## src/rtl/gray_to_binary_stream.sv

```systemverilog
// Gray-to-binary stream decoder with a single output register and an optional
// step checker that classifies each sample against the previous one.
// Build option: define GRAY2BIN_STEP_CHECK_EN to include the step tracker;
// without it dir, step_err and err_count are tied to zero.
module gray_to_binary_stream #(
    parameter int W = 4
) (
    input  logic         clk,
    input  logic         rst,
    input  logic         in_valid,
    output logic         in_ready,
    input  logic [W-1:0] gray_in,
    output logic         out_valid,
    input  logic         out_ready,
    output logic [W-1:0] bin_out,
    output logic [1:0]   dir,
    output logic         step_err,
    output logic [7:0]   err_count
);

    logic [W-1:0] bin_dec;
    logic         xfer;
    logic [1:0]   dir_nxt;
    logic         err_nxt;

    assign in_ready = !out_valid || out_ready;
    assign xfer     = in_valid && in_ready;

    // Gray decode: each binary bit is the XOR of all Gray bits at or above it.
    always_comb begin
        bin_dec        = '0;
        bin_dec[W-1]   = gray_in[W-1];
        for (int unsigned k = 1; k < W; k++) begin
            bin_dec[W-1-k] = bin_dec[W-k] ^ gray_in[W-1-k];
        end
    end

`ifdef GRAY2BIN_STEP_CHECK_EN
    typedef enum logic {EMPTY, TRACK} track_state_t;

    track_state_t state, state_nxt;
    logic [W-1:0] prev_gray;
    logic [W-1:0] prev_bin;
    logic [W-1:0] diff;
    logic [4:0]   step_bits;
    logic [7:0]   err_cnt_q;

    // Tracker next state and step classification of the incoming sample.
    always_comb begin
        state_nxt = state;
        dir_nxt   = 2'b00;
        err_nxt   = 1'b0;
        diff      = gray_in ^ prev_gray;
        step_bits = '0;
        for (int unsigned k = 0; k < W; k++) begin
            step_bits = step_bits + {4'b0000, diff[k]};
        end
        if (xfer) begin
            state_nxt = TRACK;
        end
        if (state == TRACK) begin
            if (step_bits == 5'd0) begin
                dir_nxt = 2'b00;
            end else if (step_bits == 5'd1) begin
                // A single Gray bit flip that is not +/-1 in binary is still
                // classed illegal, but it is not a multi-bit step error.
                if (bin_dec == prev_bin + W'(1)) begin
                    dir_nxt = 2'b01;
                end else if (bin_dec == prev_bin - W'(1)) begin
                    dir_nxt = 2'b10;
                end else begin
                    dir_nxt = 2'b11;
                end
            end else begin
                dir_nxt = 2'b11;
                err_nxt = 1'b1;
            end
        end
    end

    // Tracker state, previous sample and saturating error count.
    always_ff @(posedge clk) begin
        if (rst) begin
            state     <= EMPTY;
            prev_gray <= '0;
            prev_bin  <= '0;
            err_cnt_q <= '0;
        end else if (xfer) begin
            state     <= state_nxt;
            prev_gray <= gray_in;
            prev_bin  <= bin_dec;
            if (err_nxt && err_cnt_q != 8'hFF) begin
                err_cnt_q <= err_cnt_q + 8'd1;
            end
        end
    end

    assign err_count = err_cnt_q;
`else
    assign dir_nxt   = 2'b00;
    assign err_nxt   = 1'b0;
    assign err_count = '0;
`endif

    // Output register: load on transfer, drain when the sink takes it.
    always_ff @(posedge clk) begin
        if (rst) begin
            out_valid <= 1'b0;
            bin_out   <= '0;
            dir       <= 2'b00;
            step_err  <= 1'b0;
        end else if (xfer) begin
            out_valid <= 1'b1;
            bin_out   <= bin_dec;
            dir       <= dir_nxt;
            step_err  <= err_nxt;
        end else if (out_ready) begin
            out_valid <= 1'b0;
        end
    end

endmodule
```

## config.mk

```make
export PLATFORM = ihp-sg13g2
export DESIGN_NAME = gray_to_binary_stream
export DESIGN_NICKNAME = d
export VERILOG_FILES = /design/src/rtl/gray_to_binary_stream.sv
export SDC_FILE = /design/constraint.sdc
export NUM_CORES = 1
export LEC_CHECK = 0
export BUFFER_PORTS_ARGS = -buffer_cell sg13g2_buf_2
export CAP_MARGIN = 20
export CORE_AREA = 22 22 85 88
export CTS_CLUSTER_SIZE = 5
export DETAILED_ROUTE_END_ITERATION = 10
export DIE_AREA = 0 0 107 110
export SLEW_MARGIN = 20
export SYNTH_ARGS = -nofsm -noshare
export SYNTH_HDL_FRONTEND = slang
export SYNTH_SLANG_ARGS = --single-unit
export TNS_END_PERCENT = 5
```

## constraint.sdc

```tcl
create_clock -name clk -period 1 [get_ports clk]
set_input_delay 0.2 -clock clk [delete_from_list [all_inputs] [get_ports clk]]
set_output_delay 0.2 -clock clk [all_outputs]
set_load 0.05 [all_outputs]
```

# After elaboration in Yosys (flattened, before gate mapping)
# Index checks and enable logic that the tools add are counted.
# op_classes
n_mux	2
bitwise_logic	3
n_reduce_logical	4
# ops
op	n
1-bit bitwise XOR	3
1-bit two-way mux	2
2-bit nonzero test	1
1-bit logical AND	1
1-bit zero test	1
1-bit logical OR	1
# word_totals
regBits	5
inputBits	8
output_inout_bits	17
word_cells	11

# Logic depth before layout (Yosys ltp)
# Gate-level depths: netlist of run 1.
# depth
ltp_word	4
ltp_mapped	5
ltp_nobuf	4

# Worst setup path before layout of run 1
# No wires, ideal clock.
# synth_timing
kind	reg2reg
startpoint	reg out_valid
endpoint	reg bin_out[1]
setup_time_ns	0.116
arrival_time_ns	0.978
t_required_ns	0.884
setup_slack_ns	-0.094
stages_incl_launch_ff	6
n_path_buf	1
period_less_slack_ns	1.094
path_cell_list	dfrbpq_1 > nand2b_2 > and2_1 > buf_4 > mux2_1 > and2_1
# synth_between
elab_chain_len	3
# synth_rtl
element	line	rtl
from (decl)	13	output logic out_valid,
from (signal assigned)	108	out_valid <= 1'b0;
from (signal assigned)	113	out_valid <= 1'b1;
from (signal assigned)	118	out_valid <= 1'b0;
1-bit zero test	26	assign in_ready = !out_valid || out_ready;
1-bit logical OR	26	
via in_ready	11	output logic in_ready,
1-bit logical AND	27	assign xfer = in_valid && in_ready;
to (signal assigned)	114	bin_out <= bin_dec;
to (decl)	15	output logic [W-1:0] bin_out,
# The timed path passes the listed nets, and every way through them passes these cells.
# A chain may end at the register's enable or synchronous reset.

# Worst setup path after layout of run 1
# layout_timing
startpoint	reg out_valid
endpoint	reg bin_out[1]
# layout_between
elab_chain_len	3
# layout_rtl
element	line
1-bit zero test	26
1-bit logical OR	26
1-bit logical AND	27
# Every way passes these cells.

==> results of run 1 <==
## area by class of cell
class | instances | area share, %
Sequential cell | 5 | 35.3
Multi-Input combinational cell | 15 | 24.9
Timing Repair Buffer | 13 | 16.9
Tie cell | 16 | 16.6
Clock buffer | 3 | 3.90
Inverter | 2 | 1.56
Clock inverter | 1 | 0.779
## critical path, cell delays in order, from the launching register on
cell      delay, ns
dfrbpq_2       0.19
nand2b_2       0.05
and2_1         0.17
mux2_1         0.19
and2_1         0.07
## registers in the layout, summed over array words and instances, names as in the netlist
| signal | cells |
|---|---|
| bin_out | 4 |
| out_valid | 1 |
## per-layer routing
metal	up-vias	share of wire [%]	GRT usage, %
Metal5	-	0	0
Metal4	0	0.38	0
Metal3	2	39	2.32
Metal2	88	61	4.74
Metal1	126	-	-
## how the worst max path moves through the flow
stage                                   end  slack (ns)  cells after the start              startpoint
floorplan           bin_out[1]$_SDFFE_PP0P_        0.02                      5  out_valid$_SDFFE_PP0P_
global placement    bin_out[3]$_SDFFE_PP0P_        0.12                      5               out_ready
detailed placement  bin_out[1]$_SDFFE_PP0P_        0.11                      5              gray_in[3]
CTS                 bin_out[1]$_SDFFE_PP0P_        0.23                      4  out_valid$_SDFFE_PP0P_
global route        bin_out[3]$_SDFFE_PP0P_        0.18                      4  out_valid$_SDFFE_PP0P_
finish              bin_out[1]$_SDFFE_PP0P_        0.23                      4  out_valid$_SDFFE_PP0P_
## cell usage in the layout, fill, tap and decap left out, drive strengths merged
cell / count
tielo: 11
o21ai: 2
mux2: 2
buf: 16
and2: 3
nand3: 1
nor2: 1
nand2b: 1
a21oi: 2
xnor2: 3
inv: 3
dfrbpq: 5
tiehi: 5
## cell usage after synthesis (all sizes together)
master and count:
buf 12, mux2 2, a21oi 2, tiehi 1, tielo 1, nand3 1
inv 2, nand2b 1, and2 3, nor2 1, o21ai 2, dfrbpq 5
xnor2 3
## through the flow
step	instance area (um2)	hold WS, ns	total power [W]
floorplan	642	0.253	0.000407
global placement	666	0.304	0.000425
detailed placement	666	0.312	0.000427
CTS	699	0.179	0.000540
global route	699	0.177	0.000564
finish	699	0.180	0.000538
## power by group through the flow
stage	registers [W]	logic [W]	clock network [W]
after global placement	0.000297	0.000128	0
after global routing	0.000296	0.000139	0.000128
after CTS	0.000295	0.000130	0.000116
after detailed placement	0.000298	0.000129	0
after floorplan	0.000322	0.0000849	0
final	0.000294	0.000131	0.000113
## kinds of logic (layout without fill, tap and decap cells)
group | count (synthesis) | count (layout) | share of synthesized area [%]
AO/OA/AOI/OAI | 4 | 4 | 6.73
XOR/XNOR | 3 | 3 | 8.08
buffers and inverters | 14 | 19 | 19.5
flip-flops | 5 | 5 | 45.5
multiplexers | 2 | 2 | 6.73
other | 2 | 16 | 2.69
AND/OR/NAND/NOR | 6 | 6 | 10.8
==> flow_metrics.tcl, run 1 <==
set metrics [dict create \
    clk_pin_slew_worst_paths_ns 0.04 \
    grt_pass1_wl_um 1860 \
    setup_slack_ns 0.227 \
    synth.distinct_cells 14 \
    p_sw_share_pct 28.3 \
    cts_resized 0 \
    die_h_um 110 \
    wl_per_cell_um 23.7 \
    dr_total_vias 216 \
    io_pins 25 \
    clock_tree.root_cell "buf_2" \
    wl_um 1310 \
    areaGrowthSynthToFinish_pct 29.6 \
    syn_area_um2 539 \
    power_frac_clock_pct 21.0 \
    grt_setup_unrepaired "no" \
    leakagePower_nw 207 \
    synth_top_area_cell "dfrbpq_1" \
    placed_cells 51 \
    clock_latency_ns 0.14 \
    vias_per_cell 3.93 \
    finalNetCount 64 \
    hold_violations 0 \
    grt_pass1_vias 238 \
    drv_cap 0 \
    cts.sinks 5 \
    grt_max_degree 6 \
    max-vdd-ir-drop_mv 1.20 \
    fmax_mhz 1290 \
    ant_nets 0 \
    hpwl_um 1170 \
    drcViolationCount 0 \
    syn_avg_cell_area_um2 15.0 \
    setup-violations-final 0 \
    dr.pass1.iters 2 \
    tritoncts "done" \
    seq_area_um2 247 \
    antenna_found_initial 0 \
    holdBufCountCts 0 \
    nFillCells 308 \
    synth_area_leaders "dfrbpq_1 45%, buf_1 15%, xnor2_1 8.1%, mux2_1 6.7%, and2_1 5.1%" \
    synth_seq_cells 5 \
    fin_cells 55 \
    gp_congestion 0.483 \
    n_antenna_cell 0 \
    p_sw_w 0.000152 \
    grt_usage_pct 1.70 \
    pre_cts_slack_ns 0.110 \
    hold_class "primary input to flop" \
    end_kind "flop" \
    start_util_pct 13.3 \
    status "completed" \
    port_buffers 13 \
    wl_metal4_um 5 \
    nWellTaps 0 \
    r2r_end "bin_out[1]$_SDFFE_PP0P_" \
    period_share_pct 77.3 \
    worst_hold_path.num_cells 2 \
    relSlewSlack_pct 94.1 \
    drive_above_1_share_pct 32.7 \
    die_w_um 107 \
    min_from "rst" \
    tns_ns 0 \
    std_cell_rows 17 \
    combPwrFrac_pct 24.3 \
    arrival_ns 0.80 \
    path_class "flop to flop" \
    worst_pin_slew_ns 0.148 \
    drv_slew 0 \
    grt_overflow_total 0 \
    r2r_start "out_valid$_SDFFE_PP0P_" \
    powerDensity_nw_per_um2 771 \
    numCtsBuffers 3 \
    wl_metal3_um 503 \
    critPathLaunchType "flop" \
    dieArea_um2 11800 \
    core_area_um2 4040 \
    worstPathMaxFanout 5 \
    ys_warn_count 1 \
    drv_fanout 0 \
    ys_seq_area_share_pct 45.5 \
    drt_iter0_markers 10 \
    postCtsSetupBuffers 0 \
    cts.path.max_buffers 2 \
    reg2regPathDepth 4 \
    cp.required_ns 1.03 \
    p_int_w 0.000386 \
    skew_ns 0.00235 \
    final_util_pct 17.3 \
    hold_end "out_valid$_SDFFE_PP0P_" \
    route.layer.metal2.wl_um 796 \
    synth_cells 36 \
    min_period_ns 0.773 \
    r2r_slack_ns 0.23 \
    synth.top_cell.area_share_pct 45.5 \
    multi_input_area_um2 174 \
    cts_htree_levels 1 \
    pwr-share-seq_pct 54.7 \
]
(Power assumes the default switching activity.)
==> run 2: changes to the inputs <==
==> constraint.sdc (replaced) <==
create_clock -name clk -period 0.8 [get_ports clk]
set_input_delay 0.16 -clock clk [delete_from_list [all_inputs] [get_ports clk]]
set_output_delay 0.16 -clock clk [all_outputs]
set_load 0.05 [all_outputs]
==> run 2 against run 1 <==
Effect of this change:
- flip-flop and latch count did not move
- wire length barely moved
- critical path depth fell by 1
- count of clock-buffer cells in the layout did not move
- cell count rose by 5.5%
- total power rose by 25%
- global-route usage barely moved
- non-clock buffer count rose by 3
==> flow_metrics.tcl, run 2 (synthesis results as in run 1) <==
set metrics [dict create \
    drv_fanout 0 \
    hold_class "primary input to flop" \
    cts.sinks 5 \
    path_class "flop to primary output" \
    seq_area_um2 247 \
    cp_num_buf_inv 2 \
    tns_ns 0 \
    min_period_ns 0.751 \
    grt_pass1_wl_um 1940 \
    std_cell_rows 17 \
    n_antenna_cell 0 \
    max_stage_delay_ns 0.19 \
    dr_total_vias 227 \
    r2r_slack_ns 0.06 \
    layout_commonest_cell "buf_2" \
    worst_pin_slew_ns 0.121 \
    ant_nets 0 \
    powerDensity_nw_per_um2 930 \
    leakagePower_nw 207 \
    fmax_mhz 1330 \
    relSlewSlack_pct 95.2 \
    die_h_um 110 \
    clk_pin_slew_worst_paths_ns 0.04 \
    path_delay_family "buffers and inverters" \
    dr.pass1.iters 2 \
    nFillCells 308 \
    clock_tree.root_cell "buf_2" \
    port_buffers 13 \
    wl_per_cell_um 22.5 \
    worstPathMaxFanout 3 \
    status "completed" \
    crit_path_start "out_valid$_SDFFE_PP0P_" \
    drv_cap 0 \
    end_kind "primary output" \
    max-vdd-ir-drop_mv 3.12 \
    fin_cells 58 \
    cp-endpoint "in_ready" \
    arrival_ns 0.59 \
    drt_iter0_markers 10 \
    dieArea_um2 11800 \
    reg2regPathDepth 4 \
    vias_per_cell 3.91 \
    numCtsBuffers 3 \
    finalNetCount 67 \
    die_w_um 107 \
    critPathLaunchType "flop" \
    path_cells "nand2b_2 > buf_1 > buf_4" \
    placed_cells 54 \
    drive_above_1_share_pct 31.0 \
    grt_pass1_vias 281 \
    reg.largest.list "bin_out (4), out_valid (1)" \
    areaGrowthSynthToFinish_pct 34.7 \
    finalPower_w 0.000675 \
    largest-register "bin_out" \
    hold_violations 0 \
    cp.depth 3 \
    grt_overflow_total 0 \
    r2r_start "out_valid$_SDFFE_PP0P_" \
    period_share_pct 93.9 \
    final_cell_mix "15 x buf_2, 11 x tielo, 5 x tiehi" \
    tritoncts "done" \
    grt_setup_unrepaired "no" \
    r2r_end "bin_out[3]$_SDFFE_PP0P_" \
    antenna_found_initial 0 \
    grt_max_degree 6 \
    cts_htree_levels 1 \
    drv_slew 0 \
    clock_latency_ns 0.14 \
    wl_um 1300 \
    io_pins 25 \
    cts.path.max_buffers 2 \
    setup-violations-final 0 \
    core_area_um2 4040 \
    gp_congestion 0.482 \
    pre_cts_slack_ns -0.0166 \
    slowest_stage "dfrbpq_2" \
    setup_slack_ns 0.0487 \
    holdWs_ns 0.144 \
    grt_usage_pct 1.68 \
    hpwl_um 1200 \
    multi_input_area_um2 174 \
    skew_ns 0.000775 \
    cp.required_ns 0.64 \
    start_util_pct 13.3 \
    drcViolationCount 0 \
    largest_reg_flops 4 \
    nWellTaps 0 \
]
run 2: what timing repair did:
action                                  in CTS  in global routing
gates resized for setup                      0                  1
hold buffers                                 0                  0
setup buffers                                0                  0
endpoints found under the setup margin       0                  1
run 2: cell type report:
| cell class | count | share of cell area [%] |
|---|---|---|
| Inverter | 2 | 1.50 |
| Multi-Input combinational cell | 15 | 24.0 |
| Clock inverter | 1 | 0.750 |
| Sequential cell | 5 | 34.0 |
| Timing Repair Buffer | 16 | 20.0 |
| Tie cell | 16 | 16.0 |
| Clock buffer | 3 | 3.75 |
run 2: layer usage:
metal   global-route usage [%]  wire length [um]  vias up
Metal5                       0                 0        -
Metal4                       0                 0        0
Metal3                    2.29               489        0
Metal2                    4.70               815       96
Metal1                       -                 -      131
run 2: stage by stage:
stage	instance area [um2]	utilization, %
final	726	18.0
after floorplan	642	-
after CTS	720	17.8
after global routing	726	18.0
after detailed placement	688	17.0
after global placement	688	17.0
run 2: worst min-delay path by stage:
stage          startpoint                endpoint  slack [ns]  depth (start not counted)
3_3_place_gp          rst  out_valid$_SDFFE_PP0P_        0.29                          2
2_1_floorplan         rst  out_valid$_SDFFE_PP0P_        0.21                          1
6_report              rst  out_valid$_SDFFE_PP0P_        0.14                          2
3_5_place_dp          rst  out_valid$_SDFFE_PP0P_        0.29                          2
5_1_grt               rst  out_valid$_SDFFE_PP0P_        0.14                          2
4_1_cts               rst  out_valid$_SDFFE_PP0P_        0.14                          2
run 2: power by group:
part           internal, W  switching (W)
Combinational    0.0000472       0.000120
Sequential        0.000362     0.00000647
Clock            0.0000772      0.0000617
Total             0.000486       0.000188
